--- src/rtl/ethernet_frame_rx.sv ---
// rtl/ethernet_frame_rx.sv - Ethernet receive framer: preamble/SFD detect, header capture,
// FCS-stripping payload stream, CRC-32 check and length checks.
module ethernet_frame_rx #(
  parameter int MIN_FRAME = 64,
  parameter int MAX_FRAME = 1518
) (
  input  logic        clock,
  input  logic        reset,
  input  logic [7:0]  rx_data,
  input  logic        rx_valid,
  output logic [47:0] dest_mac,
  output logic [47:0] src_mac,
  output logic [15:0] eth_type,
  output logic        hdr_valid,
  output logic [7:0]  payload_data,
  output logic        payload_valid,
  output logic [10:0] payload_count,
  output logic        frame_done,
  output logic        fcs_ok,
  output logic        frame_err
);

  typedef enum logic [2:0] {
    IDLE, PREAMBLE, MAC_DEST, MAC_SOURCE, TYPE, DATA, DROP
  } state_t;

  localparam logic [10:0] MIN_L = 11'(MIN_FRAME);
  localparam logic [10:0] MAX_L = 11'(MAX_FRAME);
  localparam logic [31:0] CRC_RESIDUE = 32'hDEBB20E3;

  state_t      r_state, w_state_next;
  logic [3:0]  r_pre_cnt;
  logic [2:0]  r_field_cnt;
  logic [47:0] r_dest_sh, r_src_sh;
  logic [7:0]  r_type_hi;
  logic [7:0]  r_dly [4];
  logic [2:0]  r_dly_cnt;
  logic [31:0] r_crc;
  logic [10:0] r_byte_cnt;
  logic        r_drop_report;
  logic        r_armed;

  logic        w_sfd, w_hdr_byte, w_data_byte, w_overflow;
  logic        w_done, w_done_data, w_hdr_load, w_field_last;
  logic [10:0] w_cnt_inc;

  function automatic logic [31:0] crc_next(input logic [31:0] c, input logic [7:0] d);
    logic [31:0] r;
    r = c ^ {24'h0, d};
    for (int i = 0; i < 8; i++) begin
      r = r[0] ? ((r >> 1) ^ 32'hEDB88320) : (r >> 1);
    end
    return r;
  endfunction

  assign w_cnt_inc = (r_byte_cnt == 11'h7FF) ? r_byte_cnt : r_byte_cnt + 11'd1;

  always_ff @(posedge clock) begin
    if (reset) r_state <= IDLE;
    else       r_state <= w_state_next;
  end

  always_comb begin
    w_state_next = r_state;
    w_sfd        = 1'b0;
    w_hdr_byte   = 1'b0;
    w_data_byte  = 1'b0;
    w_overflow   = 1'b0;
    w_done       = 1'b0;
    w_done_data  = 1'b0;
    w_hdr_load   = 1'b0;
    w_field_last = 1'b0;
    case (r_state)
      // r_armed stays low after reset until the line goes idle, so a frame cut by reset is dropped
      IDLE: if (rx_valid) w_state_next = (r_armed && rx_data == 8'h55) ? PREAMBLE : DROP;
      PREAMBLE: begin
        if (!rx_valid)               w_state_next = IDLE;
        else if (rx_data == 8'h55) begin
          if (r_pre_cnt >= 4'd7)     w_state_next = DROP;
        end else if (rx_data == 8'hD5) begin
          w_state_next = MAC_DEST;
          w_sfd        = 1'b1;
        end else                     w_state_next = DROP;
      end
      MAC_DEST, MAC_SOURCE, TYPE: begin
        w_field_last = (r_state == TYPE) ? (r_field_cnt == 3'd1) : (r_field_cnt == 3'd5);
        if (!rx_valid) begin
          w_done       = 1'b1;
          w_state_next = IDLE;
        end else begin
          w_hdr_byte = 1'b1;
          if (w_field_last) begin
            case (r_state)
              MAC_DEST:   w_state_next = MAC_SOURCE;
              MAC_SOURCE: w_state_next = TYPE;
              default: begin
                w_state_next = DATA;
                w_hdr_load   = 1'b1;
              end
            endcase
          end
        end
      end
      DATA: begin
        if (!rx_valid) begin
          w_done       = 1'b1;
          w_done_data  = 1'b1;
          w_state_next = IDLE;
        end else if (w_cnt_inc > MAX_L) begin
          w_overflow   = 1'b1;
          w_state_next = DROP;
        end else begin
          w_data_byte = 1'b1;
        end
      end
      DROP: if (!rx_valid) begin
        w_done       = r_drop_report;
        w_state_next = IDLE;
      end
      default: w_state_next = IDLE;
    endcase
  end

  always_ff @(posedge clock) begin
    if (reset) begin
      r_pre_cnt     <= '0;
      r_field_cnt   <= '0;
      r_dest_sh     <= '0;
      r_src_sh      <= '0;
      r_type_hi     <= '0;
      for (int i = 0; i < 4; i++) r_dly[i] <= '0;
      r_dly_cnt     <= '0;
      r_crc         <= '0;
      r_byte_cnt    <= '0;
      r_drop_report <= 1'b0;
      r_armed       <= 1'b0;
      dest_mac      <= '0;
      src_mac       <= '0;
      eth_type      <= '0;
      hdr_valid     <= 1'b0;
      payload_data  <= '0;
      payload_valid <= 1'b0;
      payload_count <= '0;
      frame_done    <= 1'b0;
      fcs_ok        <= 1'b0;
      frame_err     <= 1'b0;
    end else begin
      hdr_valid     <= w_hdr_load;
      frame_done    <= w_done;
      fcs_ok        <= w_done_data && (r_crc == CRC_RESIDUE);
      frame_err     <= w_done && (!w_done_data || r_byte_cnt < MIN_L);
      payload_valid <= 1'b0;
      if (!rx_valid) r_armed <= 1'b1;
      if (r_state == IDLE)          r_pre_cnt <= 4'd1;
      else if (r_state == PREAMBLE) r_pre_cnt <= r_pre_cnt + 4'd1;
      if (w_overflow)               r_drop_report <= 1'b1;
      else if (r_state == IDLE)     r_drop_report <= 1'b0;
      if (w_sfd) begin
        r_crc         <= 32'hFFFFFFFF;
        r_byte_cnt    <= '0;
        r_field_cnt   <= '0;
        r_dly_cnt     <= '0;
        payload_count <= '0;
      end
      if (w_hdr_byte || w_data_byte) begin
        r_crc      <= crc_next(r_crc, rx_data);
        r_byte_cnt <= w_cnt_inc;
      end
      if (w_hdr_byte) begin
        r_field_cnt <= w_field_last ? 3'd0 : r_field_cnt + 3'd1;
        if (r_state == MAC_DEST)   r_dest_sh <= {r_dest_sh[39:0], rx_data};
        if (r_state == MAC_SOURCE) r_src_sh  <= {r_src_sh[39:0], rx_data};
        if (r_state == TYPE)       r_type_hi <= rx_data;
      end
      if (w_hdr_load) begin
        dest_mac <= r_dest_sh;
        src_mac  <= r_src_sh;
        eth_type <= {r_type_hi, rx_data};
      end
      // The newest four bytes are held back; whatever remains at end of frame is the FCS
      if (w_data_byte) begin
        r_dly[0] <= rx_data;
        r_dly[1] <= r_dly[0];
        r_dly[2] <= r_dly[1];
        r_dly[3] <= r_dly[2];
        if (r_dly_cnt == 3'd4) begin
          payload_valid <= 1'b1;
          payload_data  <= r_dly[3];
          payload_count <= payload_count + 11'd1;
        end else begin
          r_dly_cnt <= r_dly_cnt + 3'd1;
        end
      end
    end
  end

endmodule

--- config.mk ---
export PLATFORM = ihp-sg13g2
export DESIGN_NAME = ethernet_frame_rx
export DESIGN_NICKNAME = d
export VERILOG_FILES = /design/src/rtl/ethernet_frame_rx.sv
export SDC_FILE = /design/constraint.sdc
export NUM_CORES = 1
export LEC_CHECK = 0
export BUFFER_PORTS_ARGS = -buffer_cell sg13g2_buf_2
export CORE_MARGIN = 20
export CORE_UTILIZATION = 54
export CTS_BUF_LIST = sg13g2_buf_4 sg13g2_buf_8
export CTS_CLUSTER_DIAMETER = 50
export DETAILED_ROUTE_END_ITERATION = 6
export PLACE_DENSITY_LB_ADDON = 0.2
export SLEW_MARGIN = 20
export SYNTH_ARGS = -nofsm -noshare
export SYNTH_HDL_FRONTEND = slang
export SYNTH_SLANG_ARGS = --single-unit
--- constraint.sdc ---
create_clock -name clock -period 1.4 [get_ports clock]
set_input_delay 0.28 -clock clock [delete_from_list [all_inputs] [get_ports clock]]
set_output_delay 0.28 -clock clock [all_outputs]
set_load 0.02 [all_outputs]
==> results of run 1 <==
==> per-layer routing <==
layer	routed length, um	track usage
Metal2	29600	0.253
Metal3	22500	0.149
Metal4	1600	0.000963
Metal5	0	0
==> cell type report <==
type	count	area share
Sequential cell	330	0.461
Multi-Input combinational cell	1173	0.294
Timing Repair Buffer	439	0.124
Tie cell	330	0.0682
Clock buffer	70	0.0470
Clock inverter	17	0.00408
Inverter	16	0.00248
==> worst reg2reg max path: cells and delay by family, from the launching register on <==
family / cells / stage delay, ps
flops: 1 / 220
buf+inv: 1 / 160
simple gates: 2 / 140
xor+xnor: 4 / 700
==> cell usage after synthesis <==
master,n,area share
a21o_1,5,0.0023
a21oi_1,290,0.095
a221oi_1,1,0.00052
a22oi_1,6,0.0023
and2_1,13,0.0043
and3_1,3,0.0014
and4_1,6,0.0031
buf_1,81,0.021
buf_16,1,0.0016
buf_2,41,0.013
buf_4,11,0.0058
buf_8,3,0.0026
dfrbpq_1,330,0.58
dlygate4sd2_1,1,0.00052
inv_1,16,0.0031
mux2_1,10,0.0065
nand2_1,547,0.14
nand2_2,1,0.00039
nand2b_1,6,0.0020
nand3_1,17,0.0056
nand3b_1,5,0.0023
nand4_1,13,0.0051
nor2_1,55,0.014
nor2b_1,9,0.0029
nor3_1,44,0.014
nor3_2,4,0.0024
nor4_1,11,0.0043
o21ai_1,41,0.013
or2_1,7,0.0023
or3_1,1,0.00046
or4_1,3,0.0016
tiehi,1,0.00026
xnor2_1,64,0.033
xor2_1,11,0.0058
==> timing repair <==
item,4_1_cts,5_1_grt
setup buffers,4,10
setup endpoints to repair,132,239
resized for setup,17,42
pin swaps,2,9
==> sequential cells by signal, indices dropped and copies added, names as in the netlist, 4 cells and up <==
signal	flops
eth_type	16
dest_mac	48
r_crc	32
r_src_sh	48
payload_count	11
r_pre_cnt	4
r_dly	32
payload_data	8
src_mac	48
r_byte_cnt	11
r_type_hi	8
r_dest_sh	48
==> metrics by stage <==
step / worst slack [ps] / setup TNS (ps) / std cells / hold slack, ps / utilization
floorplan: -45.6 / -137 / 1987 / 273 / -
global placement: -87.5 / -4010 / 2274 / 273 / 0.653
detailed placement: -165 / -9240 / 2274 / 282 / 0.653
CTS: -25.1 / -66.4 / 2365 / 186 / 0.692
global route: -40.4 / -113 / 2375 / 178 / 0.696
finish: 35.3 / 0 / 2375 / 203 / 0.696
==> report_power, final <==
part	switching [mW]	total (mW)	internal, mW
Clock	2.59	6.34	3.75
Combinational	2.07	3.82	1.75
Sequential	0.288	13.7	13.4
Total	4.95	23.8	18.9
==> worst paths after layout <==
path	startpoint	end	slack [ps]	depth (start not counted)
setup / recovery	r_crc[7]	r_crc[26]	40	7
hold / removal	reset	r_crc[10]	200	2
setup reg to reg	r_crc[7]	r_crc[26]	40	7
hold reg to reg	r_src_sh[41]	src_mac[41]	290	2
==> kinds of logic after synthesis <==
kind of cell / count (synthesis) / share of synthesized area
AOI/OAI and AO/OA: 343 / 0.113
other: 1 / 0.000262
buffers and inverters: 154 / 0.0482
muxes: 10 / 0.00654
xor gates and xnor gates: 75 / 0.0392
and+or+nand+nor: 745 / 0.210
DFF: 330 / 0.583
==> flow_metrics.py, run 1 <==
metrics = {
    "sta": {
        "rsz0062_at_grt": "true",
        "period_minus_slack_ps": 1360,
        "max_freq_mhz": 733,
        "drv_fanout": 0,
        "max_slew.worst_pin.slew_ps": 230,
        "skew_ps": 10.0,
        "post-route-period-util": 0.975,
        "slew_headroom": 0.908,
        "drv_slew": 0,
        "finalSetupViolCount": 0,
        "finalHoldViolations": 0,
    },
    "route": {
        "dr_total_vias": 12725,
        "dr.first_iter.drc_count": 612,
        "ant_nets": 0,
        "dr.pass1.iters": 5,
        "drc": 0,
        "routed_wl_mm": 53.8,
        "routedWlPerCell_um": 22.6,
        "viasPerCell": 5.36,
    },
    "layout": {
        "design_area_sq_um": 35100,
        "nets": 2359,
        "layout_common_cells": "nand2_1 (543), tiehi (330), dfrbpq_1 (328)",
        "drive_gt1_frac": 0.157,
        "nFillCells": 2373,
        "final_common_cell": "nand2_1",
        "area_delta_synth_final_pct": 26.5,
        "seqCellArea_sq_um": 16200,
        "multiInputGateArea_sq_um": 10300,
        "num_antenna_cells": 0,
    },
    "grt": {
        "grt_max_degree": 9,
        "track_usage": 0.0980,
        "grt_pass1_wl_mm": 85.8,
        "grt_overflow": 0,
        "antenna_found_initial": 0,
        "grt_pass1_vias": 13187,
    },
    "clock_tree": {
        "hold_buffers": 0,
        "worstSkewPairLatency_ps": 300,
        "numCtsBuffers": 58,
        "htreeDepth": 3,
        "cts_root_buf": "buf_8",
        "cts_buffer_depth": 3,
        "cts_tree": "done",
        "clk_pin_slew_ps": 30,
        "cts.sinks": 330,
    },
    "floorplanning": {
        "initial_core_util": 0.550,
        "pin_count": 147,
        "die-width_um": 267,
        "dieArea_sq_um": 71100,
        "core_sq_um": 50400,
        "die_y_um": 267,
        "taps": 0,
        "rows": 59,
    },
    "synth": {
        "ys_ff_latch": 330,
        "syn_area_per_cell_sq_um": 16.7,
        "syn-cell-area_sq_um": 27700,
        "ys_types": 34,
        "syn_inst": 1658,
        "yosysWarningCount": 1,
        "ys_seq_area_frac": 0.583,
    },
    "setup_path": {
        "crit_path_end_kind": "flop",
        "crit_path_frequent_cell": "xnor2_1",
        "cp-start-kind": "flop",
        "worstSetupPathType": "flop to flop",
        "path_delay_family": "XOR/XNOR gates",
        "required_ps": 1560,
        "cpPeakStageDelay_ps": 220,
        "worst-path-buf-inv": 1,
        "worstPathMaxFanout": 7,
        "slowest_stage": "dfrbpq_1",
        "crit_arrival_ps": 1530,
        "worstPathCellList": "xnor2_1 -> xor2_1 -> buf_4 -> xnor2_1 -> xnor2_1 -> nor2_1 -> nor3_1",
    },
    "pwr": {
        "p_leak_nw": 1160,
        "peakVddDrop_uv": 12200,
        "finalPower_mw": 23.8,
        "p_per_area_nw_per_um2": 678,
    },
    "status": {
        "outcome": "completed",
    },
    "placed_design": {
        "placed_area_sq_um": 32900,
        "hpwlAfterDp_mm": 42.4,
        "place_congestion": 0.544,
        "place.port_buffers": 146,
    },
    "min_path": {
        "min_path_type": "primary input to flop",
    },
    "job": {
        "maxCapViolations": 0,
    },
}
No activity file was read; power rests on OpenSTA's default activity.
==> run 2: changes to the inputs <==
--- a/config.mk
+++ b/config.mk
@@ -7,11 +7,12 @@
 export LEC_CHECK = 0
 export BUFFER_PORTS_ARGS = -buffer_cell sg13g2_buf_2
 export CORE_MARGIN = 20
-export CORE_UTILIZATION = 54
+export CORE_UTILIZATION = 60
 export CTS_BUF_LIST = sg13g2_buf_4 sg13g2_buf_8
-export CTS_CLUSTER_DIAMETER = 50
+export CTS_CLUSTER_DIAMETER = 200
 export DETAILED_ROUTE_END_ITERATION = 6
 export PLACE_DENSITY_LB_ADDON = 0.2
+export SETUP_SLACK_MARGIN = 0.02
 export SLEW_MARGIN = 20
 export SYNTH_ARGS = -nofsm -noshare
 export SYNTH_HDL_FRONTEND = slang
==> constraint.sdc (replaced) <==
create_clock -name clock -period 1.5 [get_ports clock]
set_input_delay 0.3 -clock clock [delete_from_list [all_inputs] [get_ports clock]]
set_output_delay 0.3 -clock clock [all_outputs]
set_load 0.02 [all_outputs]
==> run 2 against run 1 <==
Compared with the run above:
- first-iteration DRC count increased by 10%
- highest routed layer is now Metal5
- critical path depth rose by 1
- global-route usage rose by 0.85 points
- via count down 0.65%
- largest power group unchanged
- sequential share of layout area is 1.7 points higher
- fmax down 4.1%
- final cell count is 3.2% lower
- worst setup slack better by 42 ps
==> flow_metrics.py, run 2 (synthesis results as in run 1) <==
metrics = {
    "setup_path": {
        "cpPeakStageDelay_ps": 230,
        "worstPathCellList": "nor2b_1 -> nand4_1 -> a21o_2 -> and2_2 -> buf_8 -> buf_1 -> o21ai_1 -> a21oi_1",
        "worst-path-buf-inv": 2,
        "required_ps": 1660,
        "worstSetupPathType": "flop to flop",
        "cp-start-kind": "flop",
        "slowest_stage": "a21o_2",
        "crit_arrival_ps": 1590,
        "crit_path_end_kind": "flop",
        "path_delay_family": "simple AND/OR/NAND/NOR gates",
        "worstPathMaxFanout": 8,
    },
    "sta": {
        "drv_slew": 0,
        "period_minus_slack_ps": 1420,
        "finalSetupViolCount": 0,
        "finalHoldViolations": 0,
        "rsz0062_at_grt": "true",
        "finalWorstSetupSlack_ps": 77.1,
        "setup_tns_ps": 0,
        "drv_fanout": 0,
        "max_slew.worst_pin.slew_ps": 307,
        "skew_ps": 11.2,
        "slew_headroom": 0.878,
        "post-route-period-util": 0.949,
        "max_freq_mhz": 703,
    },
    "route": {
        "wl_metal2_mm": 29.6,
        "wl_metal3_mm": 21.8,
        "routedWlPerCell_um": 23.0,
        "dr_total_vias": 12642,
        "dr.pass1.iters": 5,
        "viasPerCell": 5.50,
        "wl_metal4_mm": 1.38,
        "dr.first_iter.drc_count": 675,
        "routed_wl_mm": 52.8,
        "ant_nets": 0,
        "drc": 0,
    },
    "clock_tree": {
        "numCtsBuffers": 51,
        "clk_pin_slew_ps": 30,
        "worstSkewPairLatency_ps": 300,
        "hold_buffers": 0,
        "cts.sinks": 330,
        "cts_buffer_depth": 3,
        "cts_tree": "done",
        "cts_root_buf": "buf_8",
        "htreeDepth": 3,
    },
    "layout": {
        "layout.cells.non_filler": 2300,
        "area_delta_synth_final_pct": 22.0,
        "design_area_sq_um": 33900,
        "final_common_cell": "nand2_1",
        "utilization": 0.745,
        "nets": 2306,
        "num_antenna_cells": 0,
        "nFillCells": 2070,
        "drive_gt1_frac": 0.124,
        "layout_common_cells": "nand2_1 (546), tiehi (330), dfrbpq_1 (329)",
    },
    "grt": {
        "grt_max_degree": 9,
        "grt_pass1_vias": 12947,
        "grt_pass1_wl_mm": 84.7,
        "antenna_found_initial": 0,
        "grt_overflow": 0,
        "track_usage": 0.107,
    },
    "placed_design": {
        "place_congestion": 0.534,
        "place.port_buffers": 146,
        "post-place-ws_ps": -117,
        "placed_area_sq_um": 32400,
        "dp_cells": 2237,
        "hpwlAfterDp_mm": 41.8,
    },
    "job": {
        "maxCapViolations": 0,
    },
    "min_path": {
        "min_path_type": "primary input to flop",
    },
    "floorplanning": {
        "rows": 56,
        "dieArea_sq_um": 65100,
        "die-width_um": 255,
        "core_sq_um": 45400,
        "die_y_um": 255,
        "pin_count": 147,
        "taps": 0,
        "initial_core_util": 0.611,
    },
    "pwr": {
        "p_leak_nw": 887,
        "p_per_area_nw_per_um2": 624,
        "peakVddDrop_uv": 36600,
    },
    "status": {
        "outcome": "completed",
    },
}
==> run 2: where the power goes <==
group	switching [mW]	internal (mW)
registers	0.267	12.5
clock network	2.21	2.81
logic	1.86	1.50
==> run 2: worst register-to-register path, delay by kind of cell, from the launching register on <==
kind	cells	stage delay (ps)
flip-flops	1	220
AO/OA/AOI/OAI	3	400
AND/OR/NAND/NOR	3	470
buffers and inverters	2	210
==> run 2: cell type report <==
type / instances / area, sq um / share of cell area
tie cells: 330 / 2400 / 0.0707
flip-flops and latches: 330 / 16200 / 0.478
repair buffers: 393 / 3560 / 0.105
clock buffers: 57 / 1340 / 0.0397
multi-input cells: 1173 / 10300 / 0.304
inverters: 16 / 87.1 / 0.00257
clock inverters: 1 / 18.1 / 0.000536
==> run 2: metrics by stage <==
step / power (mW) / hold WS, ps
3_5_place_dp: 16.1 / 286
3_3_place_gp: 16.0 / 281
6_report: 21.1 / 231
2_1_floorplan: 15.1 / 273
4_1_cts: 21.0 / 212
5_1_grt: 21.8 / 214
==> run 2: repair_timing <==
item	4_1_cts	5_1_grt
setup endpoints to repair	58	229
pin swaps	1	4
setup buffers	0	5
cloned	0	0
resized for setup	4	17
==> run 2: per-layer routing <==
layer / share of wire / vias to the layer above / global-route usage
Metal2: 0.56 / 5725 / 0.281
Metal3: 0.41 / 238 / 0.157
Metal4: 0.026 / 3 / 0.000935
Metal5: 0.00044 / - / 0
Metal1: - / 6676 / -
==> run 2: worst paths after layout <==
path                                  start          end  slack (ps)  depth (start not counted)
worst max register to register   r_state[0]     r_crc[9]          80                          8
worst min-delay path             rx_data[3]  r_dly[0][3]         230                          3
worst min register to register  src_mac[32]  src_mac[32]         290                          2
worst max-delay path             r_state[0]     r_crc[9]          80                          8
